**config.mk**
```make
export PLATFORM = asap7
export DESIGN_NAME = jtkiwi_gfx_arb_flat
export DESIGN_NICKNAME = d
export VERILOG_FILES = /design/src/rtl/jtkiwi_gfx_arb_if.sv /design/src/rtl/jtkiwi_gfx_arb.sv /design/src/flat_wrapper.sv
export SDC_FILE = /design/constraint.sdc
export NUM_CORES = 1
export LEC_CHECK = 0
export BUFFER_PORTS_ARGS = -buffer_cell BUFx2_ASAP7_75t_R
export CAP_MARGIN = 40
export CORE_ASPECT_RATIO = 0.9
export CORE_UTILIZATION = 41
export CORNER = TC
export DETAILED_ROUTE_END_ITERATION = 16
export HOLD_SLACK_MARGIN = 15.0
export PLACE_DENSITY = 0.73
export SYNTH_ARGS = -nofsm -noshare
export SYNTH_HDL_FRONTEND = slang
export SYNTH_SLANG_ARGS = --single-unit
```
**constraint.sdc**
```tcl
# times in ps, capacitances in fF
create_clock -name clk -period 450 [get_ports clk]
set_input_delay 45 -clock clk [delete_from_list [all_inputs] [get_ports clk]]
set_output_delay 45 -clock clk [all_outputs]
set_load 2 [all_outputs]
```
**src/rtl/jtkiwi_gfx_arb_if.sv**
```systemverilog
// GFX read-port bundle between the tile/object fetchers, the arbiter and the VRAM/LUT RAMs.
// Latency: none, this file only declares wires.
// Backpressure: requesters hold req until ack; there is no stall on the return path.
// slave  : arbiter view (requests and RAM data in; acks, return data and RAM addresses out).
// master : requester/RAM view, the mirror of slave.
interface jtkiwi_gfx_arb_if #(
  parameter int VAW = 12,
  parameter int LAW = 10
);
  logic           tm_req;
  logic [VAW-1:0] tm_vaddr;
  logic [LAW-1:0] tm_laddr;
  logic           tm_ack;
  logic           tm_dvalid;
  logic [15:0]    tm_vdata;
  logic [7:0]     tm_ldata;
  logic           obj_req;
  logic [VAW-1:0] obj_vaddr;
  logic [LAW-1:0] obj_laddr;
  logic           obj_ack;
  logic           obj_dvalid;
  logic [15:0]    obj_vdata;
  logic [7:0]     obj_ldata;
  logic [VAW-1:0] vram_addr;
  logic [15:0]    vram_q;
  logic [LAW-1:0] lut_addr;
  logic [7:0]     lut_q;
  logic           slot_cen;
  logic [1:0]     slot;

  modport slave (
    input  tm_req, tm_vaddr, tm_laddr, obj_req, obj_vaddr, obj_laddr, vram_q, lut_q,
    output tm_ack, tm_dvalid, tm_vdata, tm_ldata,
    output obj_ack, obj_dvalid, obj_vdata, obj_ldata,
    output vram_addr, lut_addr, slot_cen, slot
  );

  modport master (
    output tm_req, tm_vaddr, tm_laddr, obj_req, obj_vaddr, obj_laddr, vram_q, lut_q,
    input  tm_ack, tm_dvalid, tm_vdata, tm_ldata,
    input  obj_ack, obj_dvalid, obj_vdata, obj_ldata,
    input  vram_addr, lut_addr, slot_cen, slot
  );
endinterface

```
**src/rtl/jtkiwi_gfx_arb.sv**
```systemverilog
// Time-slot arbiter sharing the GFX VRAM (16b) and LUT (8b) read ports between tilemap and object fetchers.
// Latency: grant is combinational; read data and its dvalid pulse appear MEM_LAT+1 cycles after ack.
// Backpressure: req is held until ack; the return path never stalls.
// Ports: clk / rst_n (async, active low) / sync (forces slot 0 at the next edge);
//        bus (slave modport): per-requester req/addr/ack/dvalid/data, RAM addresses and data, slot and slot_cen.
module jtkiwi_gfx_arb #(
  parameter int MEM_LAT = 1,
  parameter int SHARE   = 1,
  parameter int VAW     = 12,
  parameter int LAW     = 10
) (
  input  logic              clk,
  input  logic              rst_n,
  input  logic              sync,
  jtkiwi_gfx_arb_if.slave   bus
);

  localparam bit SHARE_EN = (SHARE != 0);

  typedef logic [MEM_LAT-1:0] pipe_t;

  logic [1:0]  slot_q, slot_d;
  logic        slot_cen_q, slot_cen_d;
  pipe_t       pv_q, pv_d;   // return-pipe valid bits, stage 0 = newest grant
  pipe_t       pt_q, pt_d;   // return-pipe owner tags, 1 = object fetcher
  logic        tm_dvalid_q, tm_dvalid_d;
  logic        obj_dvalid_q, obj_dvalid_d;
  logic [15:0] tm_vdata_q, tm_vdata_d;
  logic [7:0]  tm_ldata_q, tm_ldata_d;
  logic [15:0] obj_vdata_q, obj_vdata_d;
  logic [7:0]  obj_ldata_q, obj_ldata_d;

  logic           tm_own;
  logic           tm_gnt;
  logic           obj_gnt;
  logic           ret_vld;
  logic           ret_obj;
  logic [VAW-1:0] vaddr_sel;
  logic [LAW-1:0] laddr_sel;

  always_comb begin
    // Slots 0,1 belong to the tilemap, 2,3 to the object fetcher.
    tm_own  = ~slot_q[1];
    // The owner always wins; the other side only borrows an idle owner's slot when sharing is on.
    tm_gnt  = bus.tm_req  & (tm_own  | (SHARE_EN & ~bus.obj_req));
    obj_gnt = bus.obj_req & (~tm_own | (SHARE_EN & ~bus.tm_req));

    vaddr_sel = '0;
    laddr_sel = '0;
    if (tm_gnt) begin
      vaddr_sel = bus.tm_vaddr;
      laddr_sel = bus.tm_laddr;
    end else if (obj_gnt) begin
      vaddr_sel = bus.obj_vaddr;
      laddr_sel = bus.obj_laddr;
    end

    slot_d     = sync ? 2'd0 : slot_q + 2'd1;
    slot_cen_d = (slot_d == 2'd0);

    // The oldest stage lines up with the RAM output of the matching grant.
    pv_d = (pv_q << 1) | pipe_t'(tm_gnt | obj_gnt);
    pt_d = (pt_q << 1) | pipe_t'(obj_gnt);

    ret_vld = pv_q[MEM_LAT-1];
    ret_obj = pt_q[MEM_LAT-1];

    tm_dvalid_d  = ret_vld & ~ret_obj;
    obj_dvalid_d = ret_vld & ret_obj;

    tm_vdata_d  = tm_dvalid_d  ? bus.vram_q : tm_vdata_q;
    tm_ldata_d  = tm_dvalid_d  ? bus.lut_q  : tm_ldata_q;
    obj_vdata_d = obj_dvalid_d ? bus.vram_q : obj_vdata_q;
    obj_ldata_d = obj_dvalid_d ? bus.lut_q  : obj_ldata_q;
  end

  always_ff @(posedge clk or negedge rst_n) begin
    if (!rst_n) begin
      slot_q       <= '0;
      slot_cen_q   <= 1'b0;
      pv_q         <= '0;
      pt_q         <= '0;
      tm_dvalid_q  <= 1'b0;
      obj_dvalid_q <= 1'b0;
      tm_vdata_q   <= '0;
      tm_ldata_q   <= '0;
      obj_vdata_q  <= '0;
      obj_ldata_q  <= '0;
    end else begin
      slot_q       <= slot_d;
      slot_cen_q   <= slot_cen_d;
      pv_q         <= pv_d;
      pt_q         <= pt_d;
      tm_dvalid_q  <= tm_dvalid_d;
      obj_dvalid_q <= obj_dvalid_d;
      tm_vdata_q   <= tm_vdata_d;
      tm_ldata_q   <= tm_ldata_d;
      obj_vdata_q  <= obj_vdata_d;
      obj_ldata_q  <= obj_ldata_d;
    end
  end

  assign bus.tm_ack     = tm_gnt;
  assign bus.obj_ack    = obj_gnt;
  assign bus.vram_addr  = vaddr_sel;
  assign bus.lut_addr   = laddr_sel;
  assign bus.tm_dvalid  = tm_dvalid_q;
  assign bus.tm_vdata   = tm_vdata_q;
  assign bus.tm_ldata   = tm_ldata_q;
  assign bus.obj_dvalid = obj_dvalid_q;
  assign bus.obj_vdata  = obj_vdata_q;
  assign bus.obj_ldata  = obj_ldata_q;
  assign bus.slot       = slot_q;
  assign bus.slot_cen   = slot_cen_q;

endmodule

```
**src/flat_wrapper.sv**
```systemverilog
// flat-port wrapper written by rule: the top's interface ports become plain ports
module jtkiwi_gfx_arb_flat 
#(
  parameter int MEM_LAT = 1,
  parameter int SHARE   = 1,
  parameter int VAW     = 12,
  parameter int LAW     = 10
)
  (clk, rst_n, sync, bus_tm_req, bus_tm_vaddr, bus_tm_laddr, bus_obj_req, bus_obj_vaddr, bus_obj_laddr, bus_vram_q, bus_lut_q, bus_tm_ack, bus_tm_dvalid, bus_tm_vdata, bus_tm_ldata, bus_obj_ack, bus_obj_dvalid, bus_obj_vdata, bus_obj_ldata, bus_vram_addr, bus_lut_addr, bus_slot_cen, bus_slot);
  jtkiwi_gfx_arb_if #(.VAW(VAW), .LAW(LAW)) bus_i ();
  input  logic clk;
  input  logic rst_n;
  input  logic sync;
  input wire logic [$bits(bus_i.tm_req)-1:0] bus_tm_req;
  input wire logic [$bits(bus_i.tm_vaddr)-1:0] bus_tm_vaddr;
  input wire logic [$bits(bus_i.tm_laddr)-1:0] bus_tm_laddr;
  input wire logic [$bits(bus_i.obj_req)-1:0] bus_obj_req;
  input wire logic [$bits(bus_i.obj_vaddr)-1:0] bus_obj_vaddr;
  input wire logic [$bits(bus_i.obj_laddr)-1:0] bus_obj_laddr;
  input wire logic [$bits(bus_i.vram_q)-1:0] bus_vram_q;
  input wire logic [$bits(bus_i.lut_q)-1:0] bus_lut_q;
  output wire logic [$bits(bus_i.tm_ack)-1:0] bus_tm_ack;
  output wire logic [$bits(bus_i.tm_dvalid)-1:0] bus_tm_dvalid;
  output wire logic [$bits(bus_i.tm_vdata)-1:0] bus_tm_vdata;
  output wire logic [$bits(bus_i.tm_ldata)-1:0] bus_tm_ldata;
  output wire logic [$bits(bus_i.obj_ack)-1:0] bus_obj_ack;
  output wire logic [$bits(bus_i.obj_dvalid)-1:0] bus_obj_dvalid;
  output wire logic [$bits(bus_i.obj_vdata)-1:0] bus_obj_vdata;
  output wire logic [$bits(bus_i.obj_ldata)-1:0] bus_obj_ldata;
  output wire logic [$bits(bus_i.vram_addr)-1:0] bus_vram_addr;
  output wire logic [$bits(bus_i.lut_addr)-1:0] bus_lut_addr;
  output wire logic [$bits(bus_i.slot_cen)-1:0] bus_slot_cen;
  output wire logic [$bits(bus_i.slot)-1:0] bus_slot;
  assign bus_i.tm_req = bus_tm_req;
  assign bus_i.tm_vaddr = bus_tm_vaddr;
  assign bus_i.tm_laddr = bus_tm_laddr;
  assign bus_i.obj_req = bus_obj_req;
  assign bus_i.obj_vaddr = bus_obj_vaddr;
  assign bus_i.obj_laddr = bus_obj_laddr;
  assign bus_i.vram_q = bus_vram_q;
  assign bus_i.lut_q = bus_lut_q;
  assign bus_tm_ack = bus_i.tm_ack;
  assign bus_tm_dvalid = bus_i.tm_dvalid;
  assign bus_tm_vdata = bus_i.tm_vdata;
  assign bus_tm_ldata = bus_i.tm_ldata;
  assign bus_obj_ack = bus_i.obj_ack;
  assign bus_obj_dvalid = bus_i.obj_dvalid;
  assign bus_obj_vdata = bus_i.obj_vdata;
  assign bus_obj_ldata = bus_i.obj_ldata;
  assign bus_vram_addr = bus_i.vram_addr;
  assign bus_lut_addr = bus_i.lut_addr;
  assign bus_slot_cen = bus_i.slot_cen;
  assign bus_slot = bus_i.slot;
  jtkiwi_gfx_arb #(.MEM_LAT(MEM_LAT), .SHARE(SHARE), .VAW(VAW), .LAW(LAW)) u_core (.clk(clk), .rst_n(rst_n), .sync(sync), .bus(bus_i));
endmodule
```
# Yosys cells after proc, flatten, opt, wreduce, memory -nomap -nowiden
# Index checks and enable logic that the tools add are counted.
[op_classes]
bitwise_logic = 11
add_sub_neg = 1
muxes = 5
reduce_logical = 1
[ops]
columns = ["operator", "count"]
rows = [
  ["12-bit two-way mux", 2],
  ["10-bit two-way mux", 2],
  ["1-bit bitwise AND", 4],
  ["1-bit NOT", 4],
  ["1-bit bitwise OR", 3],
  ["2-bit by 1-bit adder with 2-bit output (second input constant)", 1],
  ["2-bit zero test", 1],
  ["2-bit two-way mux", 1],
]
[word_totals]
input_bits = 73
output_inout_bits = 77
regBits = 55
elab_cells = 28

# Logic depth before layout (Yosys ltp)
# Gate-level depths: netlist (run 1).
[depth]
depth_word = 5
depth_mapped = 6
ltp_nobuf = 4

# Least setup slack after synthesis (run 1)
# Ideal clock, no wire load.
[synth_path]
path_type = "reg-to-output"
from = "register u_core.slot_q[1] (netlist: u_core.bus.slot[1])"
to = "output bus_lut_addr[0]"
path_buffers = 1
arrival_ps = 166.8
setup_slack_ps = 238.2
stages_incl_launch_ff = 4
path_cell_list = "DFFASRHQNx1 OA21x2 BUFx2 AO32x1"
[synth_via]
elab_chain_cells = 4
word_cells_on_any_way = 7
cone_classes = "mux: 2; bitwise: 5"
[synth_lines]
columns = ["element", "line", "rtl"]
rows = [
  ["start, declared", "jtkiwi_gfx_arb.sv:22", "logic [1:0] slot_q, slot_d;"],
  ["start signal, assigned", "jtkiwi_gfx_arb.sv:90", "slot_q <= slot_d;"],
  ["1-bit bitwise OR / 1-bit NOT (equally long branches)", "jtkiwi_gfx_arb.sv:46, jtkiwi_gfx_arb.sv:43", ""],
  ["1-bit bitwise AND / 1-bit bitwise OR (equally long branches)", "jtkiwi_gfx_arb.sv:46, jtkiwi_gfx_arb.sv:45", ""],
  ["10-bit two-way mux / 1-bit bitwise AND (equally long branches)", "jtkiwi_gfx_arb.sv:53, jtkiwi_gfx_arb.sv:45", ""],
  ["10-bit two-way mux (*)", "jtkiwi_gfx_arb.sv:50", "if (tm_gnt) begin"],
  ["end, declared", "flat_wrapper.sv:31", "output wire logic [$bits(bus_i.lut_addr)-1:0] bus_lut_addr;"],
]
# Every way passes the cells marked *; elsewhere a longest branch is shown, timed or not.

# Worst setup path after layout (run 1)
[layout_path]
from = "register u_core.slot_q[1] (netlist: u_core.bus.slot[1])"
to = "output bus_vram_addr[11]"
[layout_via]
elab_chain_cells = 4
word_cells_on_any_way = 7
cone_classes = "mux: 2; bitwise: 5"
[layout_lines]
columns = ["element", "line", "rtl"]
rows = [
  ["1-bit bitwise OR / 1-bit NOT (equally long branches)", "jtkiwi_gfx_arb.sv:46, jtkiwi_gfx_arb.sv:43", ""],
  ["1-bit bitwise AND / 1-bit bitwise OR (equally long branches)", "jtkiwi_gfx_arb.sv:46, jtkiwi_gfx_arb.sv:45", ""],
  ["12-bit two-way mux / 1-bit bitwise AND (equally long branches)", "jtkiwi_gfx_arb.sv:53, jtkiwi_gfx_arb.sv:45", ""],
  ["12-bit two-way mux (*)", "jtkiwi_gfx_arb.sv:50", ""],
  ["end, declared", "flat_wrapper.sv:30", "output wire logic [$bits(bus_i.vram_addr)-1:0] bus_vram_addr;"],
]
# Marked as above.

==> metrics.csv, run 1 <==
stage,metric,value,unit
run_status,run status,"finished, final reports clean",
logic_synthesis,post-synthesis adder-cell area fraction,0,
cts,clk slew on worst S/H paths,46,ps
global_route,All-Layer GR Usage,0.0883,
setup_path,top cell family by delay on the critical path,flip-flops,
logic_synthesis,YS warnings,1,
logic_synthesis,"Top FF cell, synth",DFFASRHQNx1,
cts,CTS tree,built,
worst_hold_path,hold depth,4,
logic_synthesis,most frequent cell after synthesis,INVx1,
global_route,vias in the first global route,3244,
flow_run,Max Cap Viol,0,
logic_synthesis,syn avg cell area,0.144,um2
floorplan,Die Wd,12.1,um
global_route,largest net degree at the start of global routing,56,
detailed_routing,Initial DRC Count,128,
setup_path,WS Path Type,reg -> out,
pwr,Switch Pwr,0.118,mW
setup_path,crit-path max FO,23,
detailed_routing,Via-to-Cell Ratio,5.98,
detailed_routing,WL final,978,um
logic_synthesis,share of the synthesized area in the top cell type,0.558,
final_layout,post-route insts no fill,548,
pwr,Clk network pwr share,0.195,
detailed_routing,vias,3279,
cts,CTS Root Buffer Type,BUFx2,
cts,Clock Tree Buf Depth,2,
sta,Final setup viols,0,
floorplan,die height,11.1,um
floorplan,die area,133,um2
logic_synthesis,"flops & latches, synth",55,
pwr,Cell Int Power,0.230,mW
final_layout,ratio of cells with drive above 1 in the final layout,0.492,
pwr,pwr/cell area,6480,nW/um2
setup_path,Bufs and invs on worst path,1,
logic_synthesis,ranking of synthesized cells by area,"DFFASRHQNx1 56%, AO21x1 7.0%, AO32x1 6.9%",
detailed_routing,drt drc,0,
logic_synthesis,"area leader, netlist",DFFASRHQNx1,
logic_synthesis,post-synthesis cell area,37.4,um2
sta,Max-slew headroom,0.237,
sta,Final period util,0.730,
global_route,first-pass GRT wire length,1.54,mm
pwr,Sw Share,0.339,
logic_synthesis,asr flop ratio synth,1.00,
setup_path,CP arrival,283,ps
final_layout,nets@finish,554,
floorplan,core box area,89.0,um2
cts,H-tree depth,2,
sta,"Slew Viols, Final",0,
setup_path,CP required,405,ps
cts,clock buffer count from CTS,5,
global_route,grt ovf,0,
sta,Slew @ Worst Pin,244,ps
detailed_routing,Pre-antenna DRT Iters,4,
sta,fmax,3.05,GHz
setup_path,Worst path max stage delay,82,ps
logic_synthesis,largest family of logic cells by synthesized area,compound AO/OA/AOI/OAI gates,
placed_design,dpl hpwl,726,um
logic_synthesis,post-synthesis xor/xnor area fraction,0.00429,
sta,Final min period,328,ps
pwr,combinational group share of total power,0.373,
cts,Sinks on Clock Net,55,
setup_path,Worst path depth,3,
final_layout,Synth-to-Final Area Change,43.9,%
floorplan,# IOs,150,
sta,Final TNS setup,0,ps
detailed_routing,Routed Antenna Nets,0,
sta,RSZ-0062 raised after global routing,no,
logic_synthesis,synth cell count leaders,"56 x INVx1, 55 x DFFASRHQNx1, 30 x AO21x1",
sta,"Hold Vio Cnt, Final",0,
placed_design,number of port buffers,149,
logic_synthesis,Post-Synthesis Cells,259,
sta,Setup Skew,5.14,ps
pwr,register share of total power,0.431,
logic_synthesis,post-synthesis compound-gate area fraction,0.196,
floorplan,row cnt,33,
floorplan,Initial Utilization,0.420,
logic_synthesis,post-synth cell types,20,
cts,worst skew pair latency,57,ps
detailed_routing,Routed WL per cell,1.78,um
placed_design,Placer Congestion,0.648,
cts,# Post-CTS Setup Buffers,0,
worst_hold_path,Tightest Hold Check Type,in -> reg,
setup_path,CP max stage cell,DFFASRHQNx1,
setup_path,FF-to-FF path depth,3,
logic_synthesis,"Seq/Total Area, Yosys",0.558,
logic_synthesis,simple-gate share of the synthesized area,0.129,
setup_path,type of origin of the critical path,flop,
setup_path,crit end category,output port,
setup_path,CP Cell Sequence,"NAND2x1, AO32x1, BUFx2",
pwr,static leakage,35.4,nW
placed_design,placed cells,512,
final_layout,# diodes,0,
pwr,Worst IR Drop VDD,1990,uV
cells in the final DEF (no fill, tap or decap):
cell | netlist | final
INVx1 | 56 | 56
BUFx10 | 0 | 1
INVx2 | 1 | 1
INVx5 | 1 | 1
NAND2x1 | 2 | 2
OR2x6 | 1 | 1
AO32x1 | 22 | 22
AO21x1 | 30 | 30
OR2x2 | 1 | 1
INVx4 | 0 | 1
BUFx2 | 13 | 183
AND2x2 | 25 | 25
OR3x1 | 2 | 2
BUFx3 | 1 | 1
DFFASRHQNx1 | 55 | 55
AND3x1 | 23 | 23
TIEHIx1 | 1 | 55
OA21x2 | 4 | 4
AO21x2 | 17 | 17
XOR2x2 | 1 | 1
metrics by stage:
stage	power, mW	cell area (um2)	hold WS [ps]	util	worst slack [ps]
2_1_floorplan	0.233	39.8	23.8	-	238
3_3_place_gp	0.280	51.0	68.9	0.573	167
3_5_place_dp	0.281	51.0	69.6	0.573	164
4_1_cts	0.352	53.7	15.3	0.604	120
5_1_grt	0.362	53.8	18.4	0.605	109
6_report	0.349	53.8	19.1	0.605	122
cells by family after synthesis:
group                     count (synthesis)
other                                     1
buffers and inverters                    75
and+or+nand+nor                          54
DFF                                      55
AOI/OAI and AO/OA                        73
xor gates and xnor gates                  1
power groups by stage:
stage          registers (mW)  logic, mW  clock network (mW)
2_1_floorplan           0.153     0.0795                   0
3_3_place_gp            0.155      0.125                   0
3_5_place_dp            0.155      0.126                   0
4_1_cts                 0.151      0.131              0.0703
5_1_grt                 0.152      0.137              0.0729
6_report                0.150      0.130              0.0682
final timing paths:
check | start | endpoint | slack, ps
max in group asynchronous | rst_n | u_core.pv_q$_DFF_PN0_ | 372
worst min register to register | u_core.bus.tm_vdata[0]$_DFFE_PN0P_ | u_core.bus.tm_vdata[0]$_DFFE_PN0P_ | 67
worst min-delay path | sync | u_core.bus.slot[0]$_DFF_PN0_ | 19
min in group asynchronous | rst_n | u_core.bus.obj_vdata[8]$_DFFE_PN0P_ | 24
worst max register to register | u_core.pv_q$_DFF_PN0_ | u_core.bus.tm_ldata[0]$_DFFE_PN0P_ | 159
worst max-delay path | u_core.bus.slot[1]$_DFF_PN0_ | bus_vram_addr[11] | 122
sequential cells by signal, indices dropped and copies added (netlist names):
name	flops
u_core.bus.slot_cen	1
u_core.bus.obj_dvalid	1
u_core.pv_q	1
u_core.bus.tm_vdata	16
u_core.bus.slot	2
u_core.bus.obj_ldata	8
u_core.bus.obj_vdata	16
u_core.bus.tm_ldata	8
u_core.pt_q	1
u_core.bus.tm_dvalid	1
tightest hold or removal path: stages:
cell	delay, ps
BUFx2	13
BUFx2	17
INVx1	8
AND2x2	18
cell type report:
class / instances / area, um2
fillers: 492 / 35.2
flip-flops and latches: 55 / 20.8
repair buffers: 178 / 13.0
multi-input cells: 128 / 12.3
inverters: 58 / 2.61
tie cells: 55 / 2.41
well taps: 66 / 1.92
clock buffers: 7 / 0.642
clock inverters: 1 / 0.0875
what timing repair did:
action                    in CTS  in global routing
hold endpoints to repair      35                  1
hold buffers                  27                  1
resized for setup              0                  0
routing by layer:
metal / wire, um / global-route usage / up-vias
M4: 168 / 0.0620 / 68
M6: 0 / 0 / 0
M2: 325 / 0.177 / 1681
M1: - / - / 1231
M5: 49 / 0.0297 / 0
M3: 435 / 0.168 / 299
M7: 0 / 0 / -
Note: power is estimated with default switching activity, not from simulation.
==> inputs of run 2 (changes only) <==
--- a/config.mk
+++ b/config.mk
@@ -5,6 +5,7 @@
 export SDC_FILE = /design/constraint.sdc
 export NUM_CORES = 1
 export LEC_CHECK = 0
+export ABC_AREA = 1
 export BUFFER_PORTS_ARGS = -buffer_cell BUFx2_ASAP7_75t_R
 export CAP_MARGIN = 40
 export CORE_ASPECT_RATIO = 0.9
@@ -12,7 +13,7 @@
 export CORNER = TC
 export DETAILED_ROUTE_END_ITERATION = 16
 export HOLD_SLACK_MARGIN = 15.0
-export PLACE_DENSITY = 0.73
+export PLACE_DENSITY = 0.7
 export SYNTH_ARGS = -nofsm -noshare
 export SYNTH_HDL_FRONTEND = slang
 export SYNTH_SLANG_ARGS = --single-unit
==> constraint.sdc (replaced) <==
# times in ps, capacitances in fF
create_clock -name clk -period 333 [get_ports clk]
set_input_delay 33.3 -clock clk [delete_from_list [all_inputs] [get_ports clk]]
set_output_delay 33.3 -clock clk [all_outputs]
set_load 2 [all_outputs]
==> metrics.csv, run 2 <==
stage,metric,value,unit,change
run_status,run status,"finished, final reports clean",,unchanged
logic_synthesis,"Seq/Total Area, Yosys",0.448,,was 0.558
floorplan,core box area,112,um2,was 89.0 um2
setup_path,WS Path Type,reg -> out,,unchanged
detailed_routing,Pre-antenna DRT Iters,4,,unchanged
final_layout,nets@finish,654,,was 554
placed_design,dpl hpwl,752,um,was 726 um
setup_path,type of origin of the critical path,flop,,unchanged
detailed_routing,Routed WL per cell,1.46,um,was 1.78 um
logic_synthesis,post-synthesis compound-gate area fraction,0.125,,was 0.196
detailed_routing,Routed Antenna Nets,0,,unchanged
floorplan,row cnt,37,,was 33
worst_hold_path,Tightest Hold Check Type,in -> async,,was in -> reg
setup_path,reg2reg setup slack,104,ps,was 159 ps
detailed_routing,WL final,958,um,was 978 um
placed_design,number of port buffers,149,,unchanged
logic_synthesis,simple-gate share of the synthesized area,0.313,,was 0.129
logic_synthesis,asr flop ratio synth,1.00,,unchanged
detailed_routing,drt drc,0,,unchanged
placed_design,placed cells,593,,was 512
setup_path,CP arrival,281,ps,was 283 ps
setup_path,CP Cell Sequence,"INVx4, AOI21x1, BUFx6f, NAND2x2, NAND2x2, BUFx2",,"was NAND2x1, AO32x1, BUFx2"
sta,Max-slew headroom,0.249,,was 0.237
logic_synthesis,"flops & latches, synth",55,,unchanged
cts,Resized cells post-CTS,0,,unchanged
sta,fmax,3.18,GHz,
pwr,static leakage,43.1,nW,was 35.4 nW
logic_synthesis,ranking of synthesized cells by area,"DFFASRHQNx1 45%, NAND2x2 12%, OAI21x1 12%",,"was DFFASRHQNx1 56%, AO21x1 7.0%, AO32x1 6.9%"
cts,CTS Root Buffer Type,BUFx4,,was BUFx2
logic_synthesis,Post-Synthesis Cells,325,,was 259
cts,clock buffer count from CTS,5,,unchanged
logic_synthesis,"area leader, netlist",DFFASRHQNx1,,unchanged
sta,Setup Skew,3.47,ps,was 5.14 ps
detailed_routing,Via-to-Cell Ratio,5.34,,was 5.98
placed_design,Placer Congestion,0.559,,was 0.648
setup_path,CP required,300,ps,was 405 ps
sta,Final TNS setup,0,ps,unchanged
cts,Clock Tree Buf Depth,2,,unchanged
global_route,grt ovf,0,,unchanged
final_layout,"most common cell after layout, fill and taps aside",BUFx2,,unchanged
logic_synthesis,post-synthesis cell area,46.5,um2,was 37.4 um2
final_layout,ratio of cells with drive above 1 in the final layout,0.452,,was 0.492
global_route,first-pass GRT wire length,1.61,mm,was 1.54 mm
logic_synthesis,post-synthesis adder-cell area fraction,0,,unchanged
cts,Sinks on Clock Net,55,,unchanged
logic_synthesis,most frequent cell after synthesis,INVx1,,unchanged
setup_path,crit-path max FO,23,,unchanged
logic_synthesis,synth cell count leaders,"79 x INVx1, 55 x DFFASRHQNx1, 55 x NAND2x1",,"was 56 x INVx1, 55 x DFFASRHQNx1, 30 x AO21x1"
cts,H-tree depth,2,,unchanged
detailed_routing,vias,3501,,was 3279
sta,"Slew Viols, Final",0,,unchanged
logic_synthesis,post-synth cell types,17,,was 20
sta,Final min period,315,ps,
detailed_routing,Initial DRC Count,24,,was 128
sta,Slew @ Worst Pin,240,ps,was 244 ps
global_route,vias in the first global route,3573,,was 3244
sta,Final period util,0.945,,
logic_synthesis,share of the synthesized area in the top cell type,0.448,,was 0.558
cts,clk slew on worst S/H paths,35,ps,was 46 ps
logic_synthesis,largest family of logic cells by synthesized area,simple AND/OR/NAND/NOR gates,,was compound AO/OA/AOI/OAI gates
setup_path,"most used cell, CP",NAND2x2,,
floorplan,die height,12.1,um,was 11.1 um
floorplan,die area,160,um2,was 133 um2
final_layout,post-route insts no fill,656,,was 548
logic_synthesis,"Top FF cell, synth",DFFASRHQNx1,,unchanged
floorplan,# IOs,150,,unchanged
global_route,largest net degree at the start of global routing,56,,unchanged
final_layout,Synth-to-Final Area Change,41.9,%,was 43.9%
pwr,Worst IR Drop VDD,4210,uV,was 1990 uV
logic_synthesis,syn avg cell area,0.143,um2,was 0.144 um2
sta,Final setup viols,0,,unchanged
logic_synthesis,post-synthesis xor/xnor area fraction,0,,was 0.00429
global_route,All-Layer GR Usage,0.0758,,was 0.0883
setup_path,Worst path max stage delay,84,ps,was 82 ps
final_layout,most frequent cells in the layout,"202 x BUFx2, 79 x INVx1, 55 x NAND2x1, 55 x DFFASRHQNx1, 55 x TIEHIx1",,"was 183 x BUFx2, 56 x INVx1, 55 x DFFASRHQNx1, 55 x TIEHIx1, 30 x AO21x1"
floorplan,Die Wd,13.2,um,was 12.1 um
logic_synthesis,YS warnings,1,,unchanged
final_layout,# diodes,0,,unchanged
sta,RSZ-0062 raised after global routing,no,,unchanged
setup_path,CP max stage cell,DFFASRHQNx1,,unchanged
flow_run,Max Cap Viol,0,,unchanged
sta,"Hold Vio Cnt, Final",0,,unchanged
floorplan,Initial Utilization,0.417,,was 0.420
pwr,pwr/cell area,7670,nW/um2,was 6480 nW/um2
cts,worst skew pair latency,60,ps,was 57 ps
setup_path,crit end category,output port,,unchanged
cts,CTS tree,built,,unchanged
-- run 2: cell types whose count changed in the layout (fill, tap and decap cells not counted), sizes merged, moves of 3 or more --
cell | previous run | this run
AND2 | 25 | 2
AND3 | 23 | 0
OAI21 | 0 | 48
AO32 | 22 | 0
INV | 59 | 83
NOR2 | 0 | 3
BUF | 185 | 217
NAND3 | 0 | 22
OA21 | 4 | 0
NAND2 | 2 | 94
AO21 | 47 | 1
-- run 2: final cells by class --
| cell class | instances | area [um2] |
|---|---|---|
| Multi-Input combinational cell | 172 | 20.4 |
| Sequential cell | 55 | 20.8 |
| Fill cell | 578 | 45.6 |
| Tie cell | 55 | 2.41 |
| Inverter | 80 | 3.54 |
| Timing Repair Buffer | 212 | 15.9 |
| Clock buffer | 5 | 0.510 |
| Clock inverter | 3 | 0.335 |
| Tap cell | 74 | 2.16 |
-- run 2: worst paths after layout --
check / cells past startpoint / endpoint / start
worst min register to register: 1 / u_core.bus.obj_vdata[10]$_DFFE_PN0P_ / u_core.bus.obj_vdata[10]$_DFFE_PN0P_
worst max register to register: 4 / u_core.bus.obj_vdata[3]$_DFFE_PN0P_ / u_core.pt_q$_DFF_PN0_
worst min-delay path: 1 / u_core.bus.tm_vdata[3]$_DFFE_PN0P_ / rst_n
min in group clk: 5 / u_core.bus.tm_vdata[15]$_DFFE_PN0P_ / bus_vram_q[15]
max in group asynchronous: 1 / u_core.bus.tm_vdata[11]$_DFFE_PN0P_ / rst_n
worst max-delay path: 6 / bus_vram_addr[8] / u_core.bus.slot[1]$_DFF_PN0_
-- run 2: stage by stage --
step | power [mW] | area (um2) | utilization | worst slack, ps | hold slack (ps)
after floorplan | 0.328 | 48.9 | - | 103 | 12.1
final | 0.507 | 66.0 | 0.591 | 18.4 | 16.6
after global routing | 0.527 | 66.0 | 0.591 | 9.03 | 16.9
after detailed placement | 0.399 | 61.1 | 0.547 | 67.9 | 51.4
after CTS | 0.512 | 66.0 | 0.591 | 18.4 | 19.0
after global placement | 0.397 | 61.1 | 0.547 | 71.9 | 49.1
-- run 2: report_power, final --
part | switching [mW] | leakage, nW | internal, mW | total, mW
registers | 0.0164 | 9.49 | 0.191 | 0.208
logic | 0.113 | 32.6 | 0.0829 | 0.196
clock network | 0.0696 | 1.03 | 0.0339 | 0.103
-- run 2: kinds of logic after synthesis --
kind of cell | after synthesis
flops | 55
compound gates | 50
buf+inv | 97
simple gates | 122
other cells | 1
-- run 2: worst max-delay path: cells and delay by family, from the launching register on --
kind	cells	cell delay [ps]
AO/OA/AOI/OAI	1	15
buffers and inverters	3	79
flip-flops	1	84
AND/OR/NAND/NOR	2	31
-- run 2: timing repair --
item / in CTS / in global routing
hold endpoints to repair: 52 / 0
endpoints found under the setup margin: 11 / 0
setup buffers: 2 / 0
hold buffers: 53 / 0
-- run 2: per-layer routing --
layer	up-vias	GRT usage	routed length [um]
M1	1405	-	-
M2	1797	0.153	336
M3	232	0.144	432
M4	67	0.0451	127
M5	0	0.0336	61
M6	0	0	0
M7	-	0	0
==> inputs of run 3 (changes only) <==
--- a/config.mk
+++ b/config.mk
@@ -6,14 +6,13 @@
 export NUM_CORES = 1
 export LEC_CHECK = 0
 export ABC_AREA = 1
-export BUFFER_PORTS_ARGS = -buffer_cell BUFx2_ASAP7_75t_R
 export CAP_MARGIN = 40
 export CORE_ASPECT_RATIO = 0.9
 export CORE_UTILIZATION = 41
 export CORNER = TC
 export DETAILED_ROUTE_END_ITERATION = 16
+export DONT_BUFFER_PORTS = 1
 export HOLD_SLACK_MARGIN = 15.0
-export PLACE_DENSITY = 0.7
 export SYNTH_ARGS = -nofsm -noshare
 export SYNTH_HDL_FRONTEND = slang
 export SYNTH_SLANG_ARGS = --single-unit
==> metrics.csv, run 3 (synthesized netlist as in run 2, its figures left out) <==
stage,metric,value,unit,change
run_status,run status,"finished, final reports clean",,unchanged
floorplan,Die Wd,13.2,um,unchanged
setup_path,type of origin of the critical path,flop,,unchanged
placed_design,number of port buffers,0,,was 149
sta,Hold Worst Slack,18.0,ps,was 16.6 ps
placed_design,dpl hpwl,648,um,was 752 um
global_route,GR Util M4,0.0458,,was 0.0451
setup_path,crit-path max FO,13,,was 23
detailed_routing,M2 Wirelength,311,um,was 336 um
detailed_routing,Initial DRC Count,76,,was 24
pwr,Switch Pwr,0.179,mW,was 0.199 mW
detailed_routing,WL final,939,um,was 958 um
pwr,Worst IR Drop VDD,4890,uV,was 4210 uV
setup_path,"most used cell, CP",NAND2x2,,unchanged
cts,worst skew pair latency,59,ps,was 60 ps
pwr,Clk network pwr share,0.230,,was 0.204
setup_path,WS Path Type,reg -> out,,unchanged
cts,CTS tree,built,,unchanged
cts,clock buffer count from CTS,5,,unchanged
final_layout,most frequent cells in the layout,"134 x BUFx2, 79 x INVx1, 55 x NAND2x1, 55 x DFFASRHQNx1, 55 x TIEHIx1",,"was 202 x BUFx2, 79 x INVx1, 55 x NAND2x1, 55 x DFFASRHQNx1, 55 x TIEHIx1"
cts,clk slew on worst S/H paths,30,ps,was 35 ps
global_route,grt ovf,0,,unchanged
final_layout,Synth-to-Final Area Change,32.0,%,was 41.9%
final_layout,fill count,596,,was 578
sta,Final setup viols,0,,unchanged
final_layout,"most common cell after layout, fill and taps aside",BUFx2,,unchanged
floorplan,core box area,112,um2,unchanged
floorplan,die height,12.1,um,unchanged
detailed_routing,WL M3,447,um,was 432 um
setup_path,Worst path max stage delay,93,ps,was 84 ps
pwr,static leakage,38.7,nW,was 43.1 nW
detailed_routing,Via-to-Cell Ratio,5.64,,was 5.34
cts,Sinks on Clock Net,55,,unchanged
global_route,largest net degree at the start of global routing,56,,unchanged
sta,fmax,3.16,GHz,was 3.18 GHz
sta,Final TNS setup,0,ps,unchanged
setup_path,FF-to-FF path depth,5,,was 4
floorplan,row cnt,37,,unchanged
final_layout,# diodes,0,,unchanged
detailed_routing,vias,3313,,was 3501
global_route,GRT busiest layer,M2,,unchanged
cts,Clock Tree Buf Depth,2,,unchanged
pwr,Cell Int Power,0.302,mW,was 0.308 mW
global_route,vias in the first global route,3118,,was 3573
floorplan,die area,160,um2,unchanged
flow_run,Max Cap Viol,0,,unchanged
global_route,M2 usage,0.141,,was 0.153
detailed_routing,drt drc,0,,unchanged
setup_path,CP Cell Sequence,"INVx4, AOI21x1, BUFx3, NAND2x2, NAND2x2",,"was INVx4, AOI21x1, BUFx6f, NAND2x2, NAND2x2, BUFx2"
final_layout,nets@finish,585,,was 654
global_route,All-Layer GR Usage,0.0701,,was 0.0758
setup_path,CP arrival,283,ps,was 281 ps
sta,RSZ-0062 raised after global routing,no,,unchanged
sta,Max-slew headroom,0.632,,was 0.249
floorplan,Initial Utilization,0.417,,unchanged
detailed_routing,Pre-antenna DRT Iters,2,,was 4
global_route,M3 GRT Util,0.132,,was 0.144
worst_hold_path,Tightest Hold Check Type,in -> async,,unchanged
pwr,register share of total power,0.432,,was 0.410
detailed_routing,M4 wire length,125,um,was 127 um
setup_path,crit end category,output port,,unchanged
pwr,combinational group share of total power,0.338,,was 0.386
cts,CTS Root Buffer Type,BUFx4,,unchanged
placed_design,Placer Congestion,0.555,,was 0.559
setup_path,CP max stage cell,DFFASRHQNx1,,unchanged
sta,"Slew Viols, Final",0,,unchanged
detailed_routing,Routed WL per cell,1.60,um,was 1.46 um
sta,Final period util,0.950,,was 0.945
cts,H-tree depth,2,,unchanged
pwr,Sw Share,0.373,,was 0.392
sta,Setup Skew,3.15,ps,was 3.47 ps
floorplan,# IOs,150,,unchanged
global_route,first-pass GRT wire length,1.47,mm,was 1.61 mm
pwr,pwr/cell area,7840,nW/um2,was 7670 nW/um2
sta,Slew @ Worst Pin,118,ps,was 240 ps
sta,"Hold Vio Cnt, Final",0,,unchanged
sta,Final min period,316,ps,was 315 ps
detailed_routing,Routed Antenna Nets,0,,unchanged
setup_path,CP required,300,ps,about the same
final_layout,ratio of cells with drive above 1 in the final layout,0.378,,was 0.452
## run 3: area by class of cell
| type | count | area [um2] | area share |
|---|---|---|---|
| clock buffers | 7 | 0.860 | 0.0140 |
| clock inverters | 1 | 0.0875 | 0.00142 |
| flip-flops and latches | 55 | 20.8 | 0.339 |
| tie cells | 55 | 2.41 | 0.0392 |
| inverters | 80 | 3.54 | 0.0577 |
| repair buffers | 142 | 11.0 | 0.179 |
| multi-input cells | 173 | 20.5 | 0.334 |
| well taps | 74 | 2.16 | 0.0351 |
## run 3: metal layers
layer,up-vias,share of wire
M2,1735,0.33
M7,-,0
M1,1268,-
M3,232,0.48
M4,78,0.13
M6,0,0
M5,0,0.059
## run 3: metrics by stage
step / setup slack [ps] / instances / util / instance area, um2 / total power, mW
floorplan: 103 / 379 / - / 48.9 / 0.328
CTS: 10.6 / 551 / 0.522 / 58.3 / 0.476
finish: 16.7 / 587 / 0.550 / 61.4 / 0.481
global route: 4.57 / 587 / 0.550 / 61.4 / 0.500
detailed placement: 80.3 / 442 / 0.448 / 50.0 / 0.335
global placement: 82.8 / 442 / 0.448 / 50.0 / 0.334
## run 3: what timing repair did
action | in CTS | in global routing
hold buffers | 101 | 33
setup endpoints to repair | 0 | 12
hold endpoints to repair | 108 | 38
setup buffers | 0 | 0
gates resized for setup | 0 | 1
## run 3: worst max-delay path, delay by kind of cell (launching register included)
family	cells	cell delay, ps
flip-flops	1	93
buffers and inverters	2	68
AND/OR/NAND/NOR	2	36
AO/OA/AOI/OAI	1	18
## run 3: path summary, 6_finish.rpt
path | from | endpoint | slack, ps
hold reg to reg | u_core.bus.obj_vdata[2]$_DFFE_PN0P_ | u_core.bus.obj_vdata[2]$_DFFE_PN0P_ | 55
setup / recovery | u_core.bus.slot[1]$_DFF_PN0_ | bus_vram_addr[2] | 17
max in group asynchronous | rst_n | u_core.bus.obj_vdata[13]$_DFFE_PN0P_ | 283
setup reg to reg | u_core.pt_q$_DFF_PN0_ | u_core.bus.tm_ldata[4]$_DFFE_PN0P_ | 70
hold / removal | rst_n | u_core.bus.tm_ldata[4]$_DFFE_PN0P_ | 18
min in group clk | bus_lut_q[0] | u_core.bus.obj_ldata[0]$_DFFE_PN0P_ | 25
## run 3: power by group through the flow
| stage | sequential (mW) | clock, mW | combinational, mW |
|---|---|---|---|
| CTS | 0.208 | 0.113 | 0.155 |
| floorplan | 0.211 | 0 | 0.117 |
| detailed placement | 0.213 | 0 | 0.122 |
| global placement | 0.212 | 0 | 0.121 |
| finish | 0.208 | 0.111 | 0.163 |
| global route | 0.210 | 0.117 | 0.173 |
